Note: the PDK is modified. The flow below ran on ASAP7 with modified .lib files, in which the cells' delays, pin capacitances and power were randomly rescaled. The results are therefore not those of the original ASAP7. The other PDK files (.lef, .gds, wire RC) are unchanged.

### src/rtl/dmem_arbiter_2core.sv
// ---------------------------------------------------------------------------
// dmem_arbiter_2core
//
// Shares one data-memory port between the MEM stages of two cores. Requests
// are granted round-robin. The granted access is latched and presented to
// memory until mem_ready. Read data is returned through a registered
// per-core rdata with a one-cycle done pulse. A requesting core is stalled
// until its own done pulse.
//
// Optional feature: define DMEM_ARB_LOCK_EN to add cN_lock inputs and a
// LOCKED state. In LOCKED, the previous owner keeps the port across several
// accesses, for example an AMO read-modify-write pair.
//
// Ports
//   clk, rst               clock, synchronous active-high reset
//   cN_req/we/addr/wdata   core N access request (level, held until cN_done)
//   cN_lock                core N atomic lock (DMEM_ARB_LOCK_EN only)
//   cN_stall               freeze core N EX/MEM register
//   cN_done, cN_rdata      completion pulse and load data for core N
//   mem_req/we/addr/wdata  shared memory access, stable until mem_ready
//   mem_ready, mem_rdata   memory completion and read data
//   owner, busy            current grant holder, access/lock in progress
// ---------------------------------------------------------------------------
module dmem_arbiter_2core #(
  parameter int ADDR_W = 32,
  parameter int DATA_W = 32
) (
  input  logic              clk,
  input  logic              rst,
  input  logic              c0_req,
  input  logic              c0_we,
  input  logic [ADDR_W-1:0] c0_addr,
  input  logic [DATA_W-1:0] c0_wdata,
`ifdef DMEM_ARB_LOCK_EN
  input  logic              c0_lock,
`endif
  output logic              c0_stall,
  output logic              c0_done,
  output logic [DATA_W-1:0] c0_rdata,
  input  logic              c1_req,
  input  logic              c1_we,
  input  logic [ADDR_W-1:0] c1_addr,
  input  logic [DATA_W-1:0] c1_wdata,
`ifdef DMEM_ARB_LOCK_EN
  input  logic              c1_lock,
`endif
  output logic              c1_stall,
  output logic              c1_done,
  output logic [DATA_W-1:0] c1_rdata,
  output logic              mem_req,
  output logic              mem_we,
  output logic [ADDR_W-1:0] mem_addr,
  output logic [DATA_W-1:0] mem_wdata,
  input  logic              mem_ready,
  input  logic [DATA_W-1:0] mem_rdata,
  output logic              owner,
  output logic              busy
);

`ifdef DMEM_ARB_LOCK_EN
  typedef enum logic [1:0] {IDLE, BUSY, LOCKED} state_t;
`else
  typedef enum logic [1:0] {IDLE, BUSY} state_t;
`endif

  state_t              state_q, state_d;
  logic                owner_q, owner_d;
  logic                last_q, last_d;
  logic                we_q, we_d;
  logic [ADDR_W-1:0]   addr_q, addr_d;
  logic [DATA_W-1:0]   wdata_q, wdata_d;
  logic                done0_q, done0_d;
  logic                done1_q, done1_d;
  logic [DATA_W-1:0]   rdata0_q, rdata0_d;
  logic [DATA_W-1:0]   rdata1_q, rdata1_d;

  logic                elig0, elig1;
  logic                grant, gsel;

  // A core's request is ignored in its done cycle. The core is then
  // presenting its next request, which must not be served twice.
  assign elig0 = c0_req & ~done0_q;
  assign elig1 = c1_req & ~done1_q;

`ifdef DMEM_ARB_LOCK_EN
  logic own_elig, own_lock;
  assign own_elig = owner_q ? elig1 : elig0;
  assign own_lock = owner_q ? c1_lock : c0_lock;
`endif

  always_comb begin
    state_d  = state_q;
    owner_d  = owner_q;
    last_d   = last_q;
    we_d     = we_q;
    addr_d   = addr_q;
    wdata_d  = wdata_q;
    done0_d  = 1'b0;
    done1_d  = 1'b0;
    rdata0_d = rdata0_q;
    rdata1_d = rdata1_q;
    grant    = 1'b0;
    gsel     = 1'b0;

    case (state_q)
      IDLE: begin
        if (elig0 && elig1) begin
          grant = 1'b1;
          gsel  = ~last_q;
        end else if (elig0) begin
          grant = 1'b1;
          gsel  = 1'b0;
        end else if (elig1) begin
          grant = 1'b1;
          gsel  = 1'b1;
        end
      end
      BUSY: begin
        if (mem_ready) begin
          // Read data is returned on stores as well; the core ignores it.
          if (owner_q) begin
            rdata1_d = mem_rdata;
            done1_d  = 1'b1;
          end else begin
            rdata0_d = mem_rdata;
            done0_d  = 1'b1;
          end
          last_d = owner_q;
`ifdef DMEM_ARB_LOCK_EN
          state_d = own_lock ? LOCKED : IDLE;
`else
          state_d = IDLE;
`endif
        end
      end
`ifdef DMEM_ARB_LOCK_EN
      LOCKED: begin
        // Only the lock holder may start an access. There is no arbitration.
        if (own_elig) begin
          grant = 1'b1;
          gsel  = owner_q;
        end else if (!own_lock) begin
          state_d = IDLE;
        end
      end
`endif
      default: state_d = IDLE;
    endcase

    if (grant) begin
      state_d = BUSY;
      owner_d = gsel;
      we_d    = gsel ? c1_we    : c0_we;
      addr_d  = gsel ? c1_addr  : c0_addr;
      wdata_d = gsel ? c1_wdata : c0_wdata;
    end
  end

  always_ff @(posedge clk) begin
    if (rst) begin
      state_q  <= IDLE;
      owner_q  <= 1'b0;
      last_q   <= 1'b1;
      we_q     <= 1'b0;
      addr_q   <= '0;
      wdata_q  <= '0;
      done0_q  <= 1'b0;
      done1_q  <= 1'b0;
      rdata0_q <= '0;
      rdata1_q <= '0;
    end else begin
      state_q  <= state_d;
      owner_q  <= owner_d;
      last_q   <= last_d;
      we_q     <= we_d;
      addr_q   <= addr_d;
      wdata_q  <= wdata_d;
      done0_q  <= done0_d;
      done1_q  <= done1_d;
      rdata0_q <= rdata0_d;
      rdata1_q <= rdata1_d;
    end
  end

  assign mem_req   = (state_q == BUSY);
  assign mem_we    = we_q;
  assign mem_addr  = addr_q;
  assign mem_wdata = wdata_q;

  assign c0_done   = done0_q;
  assign c1_done   = done1_q;
  assign c0_rdata  = rdata0_q;
  assign c1_rdata  = rdata1_q;
  assign c0_stall  = c0_req & ~done0_q;
  assign c1_stall  = c1_req & ~done1_q;

  assign owner     = owner_q;
  assign busy      = (state_q != IDLE);

endmodule

### config.mk
export PLATFORM = asap7
export DESIGN_NAME = dmem_arbiter_2core
export DESIGN_NICKNAME = d
export VERILOG_FILES = /design/src/rtl/dmem_arbiter_2core.sv
export SDC_FILE = /design/constraint.sdc
export NUM_CORES = 1
export LEC_CHECK = 0
export BUFFER_PORTS_ARGS = -buffer_cell BUFx2_ASAP7_75t_R
export CORE_MARGIN = 1
export CORE_UTILIZATION = 30
export CORNER = TC
export CTS_CLUSTER_DIAMETER = 10
export DETAILED_ROUTE_END_ITERATION = 12
export PLACE_DENSITY = 0.61
export SYNTH_ARGS = -nofsm -noshare
export SYNTH_HDL_FRONTEND = slang
export SYNTH_SLANG_ARGS = --single-unit
export TC_NLDM_LIB_FILES = /design/modified/asap7sc7p5t_AO_RVT_TT_nldm_211120.lib /design/modified/asap7sc7p5t_INVBUF_RVT_TT_nldm_220122.lib /design/modified/asap7sc7p5t_OA_RVT_TT_nldm_211120.lib /design/modified/asap7sc7p5t_SIMPLE_RVT_TT_nldm_211120.lib /design/modified/asap7sc7p5t_SEQ_RVT_TT_nldm_220123.lib
### constraint.sdc
# times in ps, capacitances in fF
create_clock -name clk -period 1130 [get_ports clk]
set_clock_uncertainty 10 [all_clocks]
set_input_delay 226 -clock clk [delete_from_list [all_inputs] [get_ports clk]]
set_output_delay 226 -clock clk [all_outputs]
set_load 2 [all_outputs]
### asap7_excerpts/config.mk
# Excerpt of asap7/config.mk
# A value set with ?= is a default, which the design's own settings replace.
export DONT_USE_CELLS          = *x1p*_ASAP7* *xp*_ASAP7*
export DONT_USE_CELLS          += SDF* ICG*
export MIN_ROUTING_LAYER       ?= M2
export MIN_CLK_ROUTING_LAYER   ?= M4
export MAX_ROUTING_LAYER       ?= M7
### asap7_excerpts/tech.lef
# Excerpt of asap7/lef/asap7_tech_1x_201209.lef
LAYER M1
  TYPE ROUTING ;
  DIRECTION VERTICAL ;
  PITCH 0.036 ;
  WIDTH 0.018 ;
END M1
LAYER M2
  TYPE ROUTING ;
  DIRECTION HORIZONTAL ;
  WIDTH 0.018 ;
  PITCH 0.045 0.036 ;
END M2
LAYER M3
  TYPE ROUTING ;
  DIRECTION VERTICAL ;
  PITCH 0.036 ;
  WIDTH 0.018 ;
END M3
LAYER M4
  TYPE ROUTING ;
  DIRECTION HORIZONTAL ;
  PITCH 0.048 ;
  WIDTH 0.024 ;
END M4
LAYER M5
  TYPE ROUTING ;
  DIRECTION VERTICAL ;
  PITCH 0.048 ;
  WIDTH 0.024 ;
END M5
LAYER M6
  TYPE ROUTING ;
  DIRECTION HORIZONTAL ;
  PITCH 0.064 ;
  WIDTH 0.032 ;
END M6
LAYER M7
  TYPE ROUTING ;
  DIRECTION VERTICAL ;
  PITCH 0.064 ;
  WIDTH 0.032 ;
  TYPE ROUTING ;
  DIRECTION VERTICAL ;
END M7
# Excerpt of asap7/lef/asap7sc7p5t_28_R_1x_220121a.lef
SITE asap7sc7p5t
  CLASS CORE ;
  SIZE 0.054 BY 0.270 ;
END asap7sc7p5t
### asap7_excerpts/setRC.tcl
# Excerpt of asap7/setRC.tcl
# kohm/um and fF/um, for estimates until the routed wires are extracted.
set_layer_rc -layer M2 -resistance 4.62311E-02 -capacitance 1.84542E-01
set_layer_rc -layer M3 -resistance 3.63251E-02 -capacitance 1.53955E-01
set_layer_rc -layer M4 -resistance 2.03083E-02 -capacitance 1.89434E-01
set_layer_rc -layer M5 -resistance 1.93005E-02 -capacitance 1.71593E-01
set_layer_rc -layer M6 -resistance 1.18619E-02 -capacitance 1.76146E-01
set_layer_rc -layer M7 -resistance 1.25311E-02 -capacitance 1.47030E-01
set_wire_rc -signal -resistance 3.23151E-02 -capacitance 1.73323E-01
set_wire_rc -clock -resistance 5.13971E-02 -capacitance 1.44549E-01
### asap7_excerpts/modified/cells.lib
/* modified .lib: these are not the original PDK's values */
/* Excerpt of the modified library that the flow read. It holds, for a selection of cell families,
   the type with the most instances after synthesis of run 1. It also covers part of the worst setup
   path after synthesis of run 1. Delay tables are given for some arcs of that path, cut to the rows
   and columns near its slews and loads. Where several tables fit an arc's edges, the slowest sets
   its delay; tables that set no delay on this path are left out. Further tables are examples, with
   their first few index points only. Units and nominal conditions, the same in each file, are given
   once. Everything else is left out. */
/* /design/modified/asap7sc7p5t_AO_RVT_TT_nldm_211120.lib (modified) */
library (asap7sc7p5t_AO_RVT_TT_nldm_211120) {
  delay_model : table_lookup;
  capacitive_load_unit (1,ff);
  leakage_power_unit : "1pW";
  time_unit : "1ps";
  voltage_unit : "1V";
  nom_voltage : 0.7;
  lu_table_template (delay_template_7x7_x1) {
    variable_1 : input_net_transition;
    variable_2 : total_output_net_capacitance;
  }
  cell (AO21x1_ASAP7_75t_R) {
    area : 0.08748;
    leakage_power () {
      value : 254.799;
    }
    pin (Y) {
      direction : output;
      function : "(A1 * A2) + (B)";
      timing () {
        related_pin : "A2";
        timing_sense : positive_unate;
        timing_type : combinational;
        cell_rise (delay_template_7x7_x1) {
          index_1 ("40, 80, 160");
          index_2 ("0.72, 1.44");
          values ( \
            "24.4771, 27.7452", \
            "29.8641, 33.1795", \
            "36.9198, 40.3478" \
          );
        }
      }
    }
    pin (A1) {
      direction : input;
      capacitance : 0.505983;
      rise_capacitance : 0.505983;
      fall_capacitance : 0.498206;
    }
    pin (A2) {
      direction : input;
      capacitance : 0.518718;
      rise_capacitance : 0.518718;
      fall_capacitance : 0.518345;
    }
    pin (B) {
      direction : input;
      capacitance : 0.519371;
      rise_capacitance : 0.513704;
      fall_capacitance : 0.519371;
    }
  }
}
/* /design/modified/asap7sc7p5t_INVBUF_RVT_TT_nldm_220122.lib (modified) */
library (asap7sc7p5t_INVBUF_RVT_TT_nldm_211120) {
  lu_table_template (delay_template_7x7_x1) {
    variable_1 : input_net_transition;
    variable_2 : total_output_net_capacitance;
  }
  power_lut_template (power_template_7x7_x1) {
    variable_1 : input_transition_time;
    variable_2 : total_output_net_capacitance;
  }
  cell (BUFx2_ASAP7_75t_R) {
    area : 0.0729;
    leakage_power () {
      value : 334.244;
    }
    pin (Y) {
      direction : output;
      function : "A";
      timing () {
        related_pin : "A";
        timing_sense : positive_unate;
        timing_type : combinational;
        cell_rise (delay_template_7x7_x1) {
          index_1 ("20, 40");
          index_2 ("1.44, 2.88, 5.76");
          values ( \
            "37.3089, 42.8652, 52.979", \
            "46.4169, 52.1472, 62.3665" \
          );
        }
      }
    }
    pin (A) {
      direction : input;
      capacitance : 0.598392;
      rise_capacitance : 0.598392;
      fall_capacitance : 0.598338;
    }
  }
  cell (BUFx3_ASAP7_75t_R) {
    area : 0.08748;
    pin (Y) {
      direction : output;
      function : "A";
      timing () {
        related_pin : "A";
        timing_sense : positive_unate;
        timing_type : combinational;
        cell_rise (delay_template_7x7_x1) {
          index_1 ("20, 40");
          index_2 ("2.88, 5.76");
          values ( \
            "38.2546, 45.2945", \
            "47.1559, 54.3136" \
          );
        }
      }
    }
    pin (A) {
      direction : input;
      capacitance : 0.705141;
      rise_capacitance : 0.705141;
      fall_capacitance : 0.705114;
    }
  }
  cell (INVx1_ASAP7_75t_R) {
    area : 0.04374;
    leakage_power () {
      value : 137.617;
    }
    pin (Y) {
      direction : output;
      function : "!A";
      timing () {
        related_pin : "A";
        timing_sense : negative_unate;
        timing_type : combinational;
        cell_rise (delay_template_7x7_x1) {
          index_1 ("5, 10");
          index_2 ("0.72, 1.44");
          values ( \
            "8.9793, 12.7936", \
            "11.3092, 15.1007" \
          );
        }
      }
      internal_power () {
        related_pin : "A";
        rise_power (power_template_7x7_x1) {
          index_1 ("5, 10, 20");
          index_2 ("0.72, 1.44, 2.88");
          values ( \
            "0.128871, 0.132242, 0.13452", \
            "0.123211, 0.126392, 0.127366", \
            "0.121227, 0.123238, 0.127235" \
          );
        }
      }
    }
    pin (A) {
      direction : input;
      capacitance : 0.508341;
      rise_capacitance : 0.508341;
      fall_capacitance : 0.508111;
    }
  }
}
/* /design/modified/asap7sc7p5t_OA_RVT_TT_nldm_211120.lib (modified) */
library (asap7sc7p5t_OA_RVT_TT_nldm_211120) {
  lu_table_template (delay_template_7x7_x1) {
    variable_1 : input_net_transition;
    variable_2 : total_output_net_capacitance;
  }
  power_lut_template (power_template_7x7_x1) {
    variable_1 : input_transition_time;
    variable_2 : total_output_net_capacitance;
  }
  cell (OA21x2_ASAP7_75t_R) {
    area : 0.10206;
    leakage_power () {
      value : 385.874;
    }
    pin (Y) {
      direction : output;
      function : "(A1 * B) + (A2 * B)";
      timing () {
        related_pin : "A2";
        timing_sense : positive_unate;
        timing_type : combinational;
        cell_rise (delay_template_7x7_x1) {
          index_1 ("5, 10, 20");
          index_2 ("1.44, 2.88");
          values ( \
            "34.421, 40.591", \
            "36.891, 43.0629", \
            "42.1369, 48.3654" \
          );
        }
      }
      timing () {
        related_pin : "B";
        timing_sense : positive_unate;
        timing_type : combinational;
        when : "(A1 * !A2)";
        cell_rise (delay_template_7x7_x1) {
          index_1 ("20, 40, 80");
          index_2 ("1.44, 2.88");
          values ( \
            "42.3904, 48.5562", \
            "49.2159, 55.4566", \
            "59.4597, 65.8703" \
          );
        }
      }
      internal_power () {
        related_pin : "B";
        when : "(!A1 * A2)";
        rise_power (power_template_7x7_x1) {
          index_1 ("5, 10, 20");
          index_2 ("1.44, 2.88, 5.76");
          values ( \
            "0.176781, 0.185324, 0.193991", \
            "0.173012, 0.181298, 0.190186", \
            "0.168753, 0.172589, 0.182243" \
          );
        }
      }
    }
    pin (A1) {
      direction : input;
      capacitance : 0.665621;
      rise_capacitance : 0.656574;
      fall_capacitance : 0.665621;
    }
    pin (A2) {
      direction : input;
      capacitance : 0.701869;
      rise_capacitance : 0.700709;
      fall_capacitance : 0.701869;
    }
    pin (B) {
      direction : input;
      capacitance : 0.687185;
      rise_capacitance : 0.687185;
      fall_capacitance : 0.678133;
    }
  }
}
/* /design/modified/asap7sc7p5t_SIMPLE_RVT_TT_nldm_211120.lib (modified) */
library (asap7sc7p5t_SIMPLE_RVT_TT_nldm_211120) {
  lu_table_template (delay_template_7x7_x1) {
    variable_1 : input_net_transition;
    variable_2 : total_output_net_capacitance;
  }
  cell (AND2x2_ASAP7_75t_R) {
    area : 0.08748;
    leakage_power () {
      value : 251.64;
    }
    pin (Y) {
      direction : output;
      function : "(A * B)";
    }
    pin (A) {
      direction : input;
      capacitance : 0.434993;
      rise_capacitance : 0.434993;
      fall_capacitance : 0.423093;
    }
    pin (B) {
      direction : input;
      capacitance : 0.47369;
      rise_capacitance : 0.473422;
      fall_capacitance : 0.47369;
    }
  }
  cell (AND3x1_ASAP7_75t_R) {
    area : 0.08748;
    pin (Y) {
      direction : output;
      function : "(A * B * C)";
      timing () {
        related_pin : "C";
        timing_sense : positive_unate;
        timing_type : combinational;
        cell_rise (delay_template_7x7_x1) {
          index_1 ("5, 10, 20");
          index_2 ("1.44, 2.88, 5.76");
          values ( \
            "32.4604, 40.2234, 54.3888", \
            "33.632, 41.3854, 55.5625", \
            "35.722, 43.4566, 57.6262" \
          );
        }
      }
    }
    pin (A) {
      direction : input;
      capacitance : 0.53078;
      rise_capacitance : 0.530192;
      fall_capacitance : 0.53078;
    }
    pin (B) {
      direction : input;
      capacitance : 0.497714;
      rise_capacitance : 0.497714;
      fall_capacitance : 0.486991;
    }
    pin (C) {
      direction : input;
      capacitance : 0.497061;
      rise_capacitance : 0.497061;
      fall_capacitance : 0.485349;
    }
  }
  cell (NAND2x1_ASAP7_75t_R) {
    area : 0.08748;
    leakage_power () {
      value : 116.781;
    }
    pin (Y) {
      direction : output;
      function : "(!A) + (!B)";
      timing () {
        related_pin : "A";
        timing_sense : negative_unate;
        timing_type : combinational;
        cell_rise (delay_template_7x7_x1) {
          index_1 ("5, 10, 20");
          index_2 ("0.72, 1.44, 2.88");
          values ( \
            "14.0091, 18.0108, 25.8158", \
            "16.3249, 20.4579, 28.2369", \
            "21.2634, 25.3186, 33.1939" \
          );
        }
      }
    }
    pin (A) {
      direction : input;
      capacitance : 0.940674;
      rise_capacitance : 0.940674;
      fall_capacitance : 0.906272;
    }
    pin (B) {
      direction : input;
      capacitance : 0.940814;
      rise_capacitance : 0.939401;
      fall_capacitance : 0.940814;
    }
  }
  cell (NOR2x1_ASAP7_75t_R) {
    area : 0.08748;
    leakage_power () {
      value : 166.587;
    }
    pin (Y) {
      direction : output;
      function : "(!A * !B)";
      timing () {
        related_pin : "A";
        timing_sense : negative_unate;
        timing_type : combinational;
        cell_rise (delay_template_7x7_x1) {
          index_1 ("5, 10, 20");
          index_2 ("0.72, 1.44, 2.88");
          values ( \
            "14.3391, 18.6737, 27.2131", \
            "16.6621, 21.031, 29.6147", \
            "20.3504, 25.2119, 33.8417" \
          );
        }
      }
    }
    pin (A) {
      direction : input;
      capacitance : 0.831129;
      rise_capacitance : 0.799907;
      fall_capacitance : 0.831129;
    }
    pin (B) {
      direction : input;
      capacitance : 0.844259;
      rise_capacitance : 0.844259;
      fall_capacitance : 0.842209;
    }
  }
  cell (OR3x1_ASAP7_75t_R) {
    area : 0.08748;
    leakage_power () {
      value : 250.918;
    }
    pin (Y) {
      direction : output;
      function : "(A) + (B) + (C)";
      timing () {
        related_pin : "A";
        timing_sense : positive_unate;
        timing_type : combinational;
        cell_rise (delay_template_7x7_x1) {
          index_1 ("5, 10, 20");
          index_2 ("0.72, 1.44, 2.88");
          values ( \
            "18.2274, 22.42, 30.3876", \
            "20.5231, 24.7078, 32.6879", \
            "24.4619, 28.6567, 36.6456" \
          );
        }
      }
    }
    pin (A) {
      direction : input;
      capacitance : 0.567849;
      rise_capacitance : 0.567849;
      fall_capacitance : 0.565836;
    }
    pin (B) {
      direction : input;
      capacitance : 0.53094;
      rise_capacitance : 0.520073;
      fall_capacitance : 0.53094;
    }
    pin (C) {
      direction : input;
      capacitance : 0.531214;
      rise_capacitance : 0.519334;
      fall_capacitance : 0.531214;
    }
  }
}
/* /design/modified/asap7sc7p5t_SEQ_RVT_TT_nldm_220123.lib (modified) */
library (asap7sc7p5t_SEQ_RVT_TT_nldm_220123) {
  lu_table_template (delay_template_7x7) {
    variable_1 : input_net_transition;
    variable_2 : total_output_net_capacitance;
  }
  power_lut_template (passive_power_template_7x1) {
    variable_1 : input_transition_time;
  }
  cell (DFFHQNx1_ASAP7_75t_R) {
    area : 0.2916;
    leakage_power () {
      value : 425.013;
    }
    pin (QN) {
      direction : output;
      function : "IQN";
      timing () {
        related_pin : "CLK";
        timing_sense : non_unate;
        timing_type : rising_edge;
        cell_rise (delay_template_7x7) {
          index_1 ("5, 10, 20");
          index_2 ("0.72, 1.44, 2.88");
          values ( \
            "69.8595, 77.1202, 88.9454", \
            "72.4308, 79.6997, 91.5274", \
            "77.2857, 84.5566, 96.383" \
          );
        }
      }
    }
    pin (CLK) {
      direction : input;
      capacitance : 0.531704;
      rise_capacitance : 0.531403;
      fall_capacitance : 0.531704;
      internal_power () {
        when : "(!D * !QN)";
        fall_power (passive_power_template_7x1) {
          index_1 ("5, 10, 20");
          values ( \
            "0.74025, 0.735822, 0.728213" \
          );
        }
      }
    }
    pin (D) {
      direction : input;
      capacitance : 0.625881;
      rise_capacitance : 0.625881;
      fall_capacitance : 0.622391;
    }
    ff (IQN,IQNN) {
      clocked_on : "CLK";
      next_state : "!D";
    }
  }
}
(results with the modified .lib)
Yosys cells after proc, flatten, opt, wreduce, memory -nomap -nowiden. Index checks and enable logic that the tools add are counted.

Logic and storage cells: 49. Input bits: 167. Memory bits (writable): 0. Memory bits (read-only): 0. Latch bits: 0. Register bits: 135. Memories: 0.

Add/sub/neg operators: 0. Equal/unequal tests: 4. Shift-type cells: 0. Divide/modulo/power cells: 0. $lt $le $gt $ge: 0. Bitwise operators: 9. Multipliers: 0. Muxes and demuxes: 15. Reductions and logical operators: 10.

Operators by type and width (count): $mux W32 (2); $mux W1 (11); $not A1 Y1 (7); $reduce_and A2 Y1 (3); $reduce_and A3 Y1 (2); $pmux W2 S2 (1); $ne A3 B1 Y1 const B (1); $reduce_or A3 Y1 (1); $and A1 B1 Y1 (2); $eq A2 B1 Y1 const B (1); $logic_not A2 Y1 (1); $mux W2 (1); $ne A2 B1 Y1 const B (1); $ne A2 B2 Y1 const B (1); $reduce_bool A2 Y1 (1); $reduce_or A2 Y1 (1); $logic_and A1 B1 Y1 (1).

Depth between registers and ports, before layout. Gate-level depths: netlist of run 1.

Word-level depth: 8. Gate-level depth with buffers: 7. Gate-level depth less buffers: 5.

Least setup slack after synthesis of run 1. Ideal clock, no wire load.

Path type: input -> register. Start point: in c1_req. End point: reg addr_q[28] (netlist: mem_addr[28]). Setup time: 31.0 ps. Arrival time: 473.8 ps. Path slack: 615.2 ps. Stages on the path: 6. Cells stage by stage: AND3x1 > OA21x2 > BUFx3 > BUFx2 > AO21x1 > OA21x2.

Cells in the longest elaborated chain, start to end: 6. Elaborated cells on any way between the ends: 10. Those cells by class: 8 x mux; 1 x bitwise; 1 x reduce/logical.

Ends and longest elaborated chain: start, declared (RTL line 40) `input logic c1_req,`; $and A1 B1 Y1 * (RTL line 83) `assign elig1 = c1_req & ~done1_q;`; $mux W1 (RTL line 113) `end else if (elig1) begin`; $mux W1 (RTL line 110) `end else if (elig0) begin`; $mux W1 (RTL line 107) `if (elig0 && elig1) begin`; $mux W1 (RTL line 105) `case (state_q)`; $mux W32 (RTL line 154) `addr_d = gsel ? c1_addr : c0_addr;`; end signal, assigned (RTL line 176) `addr_q <= addr_d;`; end, declared (RTL line 70) `logic [ADDR_W-1:0] addr_q, addr_d;`.

Every way passes the cells marked *; elsewhere a longest branch is shown, timed or not. A chain may end at the register's enable or synchronous reset.

Worst setup path after layout of run 1.
Start point: reg done1_q (netlist: c1_done). End point: out c1_stall.

Cells in the longest elaborated chain, start to end: 2.

Ends and longest elaborated chain: start, declared (RTL line 73) `logic done1_q, done1_d;`; start signal, assigned (RTL line 179) `done1_q <= done1_d;`; $not A1 Y1 (RTL line 195) `assign c1_stall = c1_req & ~done1_q;`; $and A1 B1 Y1 (RTL line 195); end, declared (RTL line 47) `output logic c1_stall,`.

No other way between the ends.

Cells and area after synthesis of run 1, for the excerpt's cell types.
Instances and area: INVx1 (count 135, total area 5.905 um^2); DFFHQNx1 (count 134, total area 39.074 um^2); OA21x2 (count 132, total area 13.472 um^2); AND2x2 (count 67, total area 5.861 um^2); AO21x1 (count 67, total area 5.861 um^2); BUFx2 (count 39, total area 2.843 um^2); NAND2x1 (count 32, total area 2.799 um^2); BUFx3 (count 7, total area 0.612 um^2); AND3x1 (count 3, total area 0.262 um^2); OR3x1 (count 2, total area 0.175 um^2); NOR2x1 (count 1, total area 0.087 um^2); types not in the excerpt (9) (count 78, total area 10.366 um^2); total (count 697, total area 87.320 um^2).

Slew, load and delay along the worst setup path after synthesis of run 1. Ideal clock, no wire load.

Path type: input -> register. Arrival at the input port: 226.0 ps.

Arcs: AND3x1 (timing arc C->Y, edges rise->rise, input slew 0.0 ps, load 2.19 fF, cell delay 35.3 ps); OA21x2 (timing arc B->Y, edges rise->rise, input slew 31.2 ps, load 1.90 fF, cell delay 48.2 ps); BUFx3 (timing arc A->Y, edges rise->rise, input slew 25.9 ps, load 5.51 fF, cell delay 47.3 ps); BUFx2 (timing arc A->Y, edges rise->rise, input slew 34.5 ps, load 5.19 fF, cell delay 57.8 ps); AO21x1 (timing arc A2->Y, edges rise->rise, input slew 45.2 ps, load 0.70 fF, cell delay 25.1 ps); OA21x2 (timing arc A2->Y, edges rise->rise, input slew 11.4 ps, load 0.63 fF, cell delay 34.1 ps).

Arrival time: 473.8 ps. Required time: 1089.0 ps. Path slack: 615.2 ps.

(results with the modified .lib)
==> results.md, run 1 <==
* Leakage at between 0.2 and 0.25 µW
* Top cells by area, synth: DFFHQNx1 (45%), OA21x2 (15%), INVx1 (6.8%)
* Crit path buf inv count at 2
* Die H at between 15 and 20 µm
* Overall global routing resource usage at 0.07863
* Fin cells at about 1100
* DR DRC count at 0
* Slew Viols, Final at 0
* Post-Syn Instances at around 700
* Outcome: finished clean
* Final setup fails at 0
* Worst EP required at 894 ps
* Post-Syn Area at 87.32 µm²
* HP Class: flip-flop to flip-flop
* M4 Routed Length at roughly 240 µm
* Yosys top cell area share at 0.4475
* Area Growth Syn to Fin at 32.98%
* Crit path max-delay family: flip-flops
* Inserted Clock Buffers at 17
* Most frequent cells in the layout: BUFx2 (302), INVx1 (135), DFFHQNx1 (134), OA21x2 (132), AND2x2 (67)
* Post_cts resized at 0
* Number of global-route vias before repair at between 6000 and 7000
* Remaining Overflow, GRT at 0
* Clock sink count at 134
* Commonest non-fill, non-tap cell in the layout: BUFx2
* Antenna-violating nets left at 0
* RSZ-0062 raised after global routing: no
* Clock tree buffer depth at 2
* Fillers at between 1500 and 2000
* Fin util at 0.4078
* Clk Tree Root Cell: BUFx4
* Largest net degree at the start of global routing at between 70 and 80
* CP Launch Type: flip-flop
* CTS tree: built
* 1st-iter DRT viols at approximately 100
* Nets at 1138
* DR WL/cell at roughly 2.1 µm
* Later-pin clock latency in the skew report at approximately 160 ps
* Final HPWL DP at between 1500 and 2000 µm
* Tcrit/Tclk final at 0.5274
* Worst VDD drop at around 1.6 mV
* Buffers on Ports at between 300 and 400
* ANT cells at 0
* Share of cells above drive strength 1 at 0.5854
* Largest area contributor in the netlist: DFFHQNx1
* Post-route minimum period at 596.0 ps
* Avg Cell Area, Syn at about 0.13 µm²
* Syn nets at between 800 and 900
* Final hold violations at 0
* Vias post-DR at around 7000
* Crit path arrival time at 360 ps
* Inst Count DP at roughly 1100
* First-pass GRT wire length at 3578 µm
* Postcts setup bufs at 0
* Maximum net fanout on the critical path at 3
* Max-Cap Viols at 0
* Drt via density at 6.282
* Setup TNS at 0 ps
* DRT M2 WL at between 900 and 1000 µm
* Worst-path clk slew at 32 ps
* Cell Rows at 62
* Slew headroom at 0.2045
* Worst setup EP type: output pin
* Slew @ Worst Pin at 254.6 ps
* Routed M3 length at a little under 1000 µm
* Achievable frequency at 1678 MHz
* Hold_buf cts at 0
* Starting Density at 0.3067
* Sequential share of the synthesized area at 0.4475
* Synth cell types at 20
* WL final at between 2000 and 2500 µm
* Die area at between 300 and 400 µm²
* #FFs+latches synth at 134
* Core area at 284.7 µm²
* H-tree depth at 4
* Io pins at ~300
* Worst-path cell chain: NAND2x2, INVx3, BUFx2
* GP Congestion at around 0.55
* Die width at roughly 19 µm
* Crit path max-delay cell type: DFFHQNx1
* Critical Path Max Stage Delay at 105 ps
* Synth warn at 1
* CP Class: flip-flop to output pin
* DRT Pass-1 Iters at 3
* PD cells at ~4600 mW/mm²
## tightest hold or removal path, cell delays in order, from the launching register on
cell,delay [ps]
DFFHQNx1,77
INVx1,14
AO22x1,21
## where the power goes
group	internal [µW]	total [µW]	switching, µW
Sequential	199	202	3.66
Clock	156	230	74.1
Combinational	61.2	102	40.9
## through the flow
stage | cell area, µm² | power (µW) | setup WS (ps) | hold slack, ps
2_1_floorplan | 87.32 | 280.7 | 615.2 | 85.36
3_3_place_gp | 108.6 | 312.5 | 443.3 | 76.01
3_5_place_dp | 108.6 | 312.6 | 435.3 | 75.70
4_1_cts | 116.1 | 538.0 | 530.2 | 73.67
5_1_grt | 116.1 | 548.3 | 514.9 | 65.81
6_report | 116.1 | 534.8 | 534.0 | 74.74
## metal layers
| layer | vias up | part of all wire | global-route usage |
|---|---|---|---|
| M6 | 0 | 0 | 0 |
| M1 | 2795 | - | - |
| M5 | 0 | 0.089 | 0.04498 |
| M3 | 477 | 0.42 | 0.1385 |
| M2 | 3492 | 0.39 | 0.1699 |
| M7 | - | 0 | 0 |
| M4 | 197 | 0.10 | 0.03710 |
## Yosys cell counts
library cell / number
INVx4: 1
NAND2x1: 32
AOI21x1: 1
OA21x2: 132
DFFHQNx1: 134
AO21x1: 67
NAND2x2: 2
INVx2: 1
INVx1: 135
NOR2x1: 1
AND3x1: 3
BUFx3: 7
OA211x2: 32
OR3x1: 2
BUFx12f: 6
AO22x1: 32
OAI21x1: 2
INVx3: 1
BUFx2: 39
AND2x2: 67
## logic make-up (layout without fill, tap and decap cells)
kind of cell           after synthesis  in the layout  synth area share
AND/OR/NAND/NOR                    107            107            0.1085
flip-flops                         134            134            0.4475
AO/OA/AOI/OAI                      266            266            0.3162
buffers and inverters              190            477            0.1277
## cell type report
cell class / count / area, µm² / area share
clock buffers: 20 / 4.680 / 0.04031
multi-input cells: 373 / 37.11 / 0.3196
well taps: 124 / 3.616 / 0.03114
inverters: 138 / 6.153 / 0.05299
repair buffers: 307 / 22.63 / 0.1949
flip-flops and latches: 134 / 39.07 / 0.3365
clock inverters: 12 / 2.858 / 0.02461
## state kept, by name, summed over array words and instances (netlist names), 32 cells and up
name / flops
c0_rdata: 32
c1_rdata: 32
mem_addr: 32
mem_wdata: 32
## final timing paths
| kind | startpoint | end | slack [ps] | depth (start not counted) |
|---|---|---|---|---|
| hold / removal | c1_rdata[8] | c1_rdata[8] | 75 | 2 |
| hold reg to reg | c1_rdata[8] | c1_rdata[8] | 75 | 2 |
| setup reg to reg | c1_done | mem_wdata[5] | 595 | 5 |
| setup / recovery | c1_done | c1_stall | 534 | 3 |
(Power assumes the default switching activity.)
==> run 2: changes to the inputs <==
Clock period 1130 ps to 560 ps, I/O delays scaled along.
(results with the modified .lib)
==> run 2 against run 1 <==
  * Utilization is 5.1 points higher
  * Worst hold slack worse by 65 ps
  * Wire length is 5.5% higher
  * Die area stayed put
  * Critical endpoint is now mem_req
==> results.md, run 2 (same netlist as run 1, synthesis figures left out) <==
* Area Growth Syn to Fin at 49.62%
* Slew headroom at 0.2123 (+0.007725)
* Worst hold slack at 9.579 ps (-65.16 ps)
* DR DRC count at 0 (unchanged)
* Post_cts resized at 0 (unchanged)
* Later-pin clock latency in the skew report at 158 ps (about the same)
* Fillers at 1446 (-4.2%)
* Pre-CTS worst setup slack at 99.71 ps (-335.6 ps)
* Clock tree buffer depth at 2 (unchanged)
* Reg2reg end: mem_addr[17]
* Die width at 19.06 µm (unchanged)
* Worst Hold Depth at 3 (+1)
* ANT cells at 0 (unchanged)
* Worst EP required at 438 ps (-456 ps)
* Slew @ Worst Pin at 252.1 ps (-2.472 ps)
* Worst-path cell chain: INVx1, BUFx2
* Cell Rows at 62 (unchanged)
* Slew Viols, Final at 0 (unchanged)
* Crit path from: state_q[0]
* Worst VDD drop at 2.817 mV (+81%)
* Most frequent cells in the layout: BUFx2 (492), INVx1 (135), DFFHQNx1 (134), OA21x2 (132), AND2x2 (67)
* Number of global-route vias before repair at 7435 (+11%)
* RSZ-0062 raised after global routing: no
* First-pass GRT wire length at 3781 µm (+5.7%)
* Largest net degree at the start of global routing at 67 (-13%)
* Die area at 363.3 µm² (unchanged)
* H-tree depth at 4 (unchanged)
* Starting Density at 0.3067 (unchanged)
* GP Congestion at 0.5532 (+0.75%)
* Outcome: finished clean
* CTS tree: built
* Clock sink count at 134 (unchanged)
* Overall global routing resource usage at 0.08154 (+0.002903)
* Crit path max-delay cell type: DFFHQNx1
* Footprint of the multi-input gates at 37.11 µm² (unchanged)
* Antenna-violating nets left at 0 (unchanged)
* Commonest non-fill, non-tap cell in the layout: BUFx2
* Tcrit/Tclk final at 0.8564
* FF-to-FF path depth at 6 (+1)
* Worst setup EP type: output pin
* Sequential cell area at 39.07 µm² (unchanged)
* R2R Path Start: state_q[0]
* DR WL/cell at 1.919 µm (-10%)
* WL final at 2499 µm (+5.5%)
* Final hold violations at 0 (unchanged)
* Maximum net fanout on the critical path at 5 (+2)
* Inserted Clock Buffers at 17 (unchanged)
* Fin util at 0.4588 (+0.05105)
* Post-route worst setup slack at 80.44 ps (-453.6 ps)
* Hold endpoint: mem_addr[13]
* HP Class: primary input to flip-flop
* CP Class: flip-flop to output pin
* Vias post-DR at 7839 (+13%)
* Leakage at 0.2599 µW (+16%)
* Max-Cap Viols at 0 (unchanged)
* Setup TNS at 0 ps (unchanged)
* Die H at 19.06 µm (unchanged)
* CP Launch Type: flip-flop
* PD cells at 8525 mW/mm² (+85%)
* Achievable frequency at about 2100 MHz
* Share of cells above drive strength 1 at 0.6537 (+0.06828)
* R2R Setup Slk at 94 ps (-500 ps)
* Drt via density at 6.021 (-4.2%)
* DRT Pass-1 Iters at 4 (+1)
* Critical Path Max Stage Delay at 103 ps (-2 ps)
* Remaining Overflow, GRT at 0 (unchanged)
* Post-route minimum period at ~480 ps
* 1st-iter DRT viols at 121 (+19%)
* Buffers on Ports at 302 (unchanged)
* Clk Tree Root Cell: BUFx4
* Core area at 284.7 µm² (unchanged)
* Nets at 1332 (+17%)
* Min-delay src: c0_addr[13]
* Crit path arrival time at 358 ps (-2 ps)
* Io pins at 303 (unchanged)
* Worst-path clk slew at 31 ps (about the same)
* Final HPWL DP at 1735 µm (+2.9%)
* Final setup fails at 0 (unchanged)
run 2: routing by layer:
layer	track usage	vias up	wire length (µm)
M7	0	-	0
M6	0	0	0
M5	0.03912	0	185
M4	0.04034	189	261
M3	0.1495	522	1102
M2	0.1741	3945	949
M1	-	3183	-
run 2: final cells by class:
| class | count | area share |
|---|---|---|
| sequential | 134 | 0.2991 |
| timing repair buffer | 501 | 0.2855 |
| multi-input combinational | 373 | 0.2840 |
| inverter | 138 | 0.04709 |
| clock buffer | 20 | 0.03582 |
| tap | 124 | 0.02768 |
| clock inverter | 12 | 0.02087 |
run 2: worst max path at each step:
| stage | endpoint | cells past startpoint |
|---|---|---|
| floorplan | mem_addr[28] | 6 |
| global placement | mem_wdata[0] | 7 |
| detailed placement | mem_wdata[2] | 7 |
| CTS | busy | 2 |
| global route | mem_req | 2 |
| finish | mem_req | 2 |
run 2: critical path, delay by kind of cell, from the launching register on:
kind | cells | cell delay (ps)
buffers and inverters | 2 | 97
flip-flops | 1 | 103
run 2: stage by stage:
| step | std cells | area, µm² | power (µW) |
|---|---|---|---|
| 6_report | 1302 | 130.7 | 1114 |
| 5_1_grt | 1302 | 130.7 | 1141 |
| 4_1_cts | 1246 | 126.6 | 1110 |
| 3_5_place_dp | 1080 | 109.4 | 632.5 |
| 3_3_place_gp | 1080 | 109.4 | 632.1 |
| 2_1_floorplan | 697 | 87.32 | 566.3 |
run 2: power breakdown:
part | switching, µW | total [µW] | internal [µW]
Clock | 147 | 462 | 315
Sequential | 7.33 | 408 | 401
Combinational | 90.5 | 243 | 153
run 2: repair_timing:
action,in CTS,in global routing
setup buffers,0,0
hold buffers,134,56
hold endpoints to repair,128,55
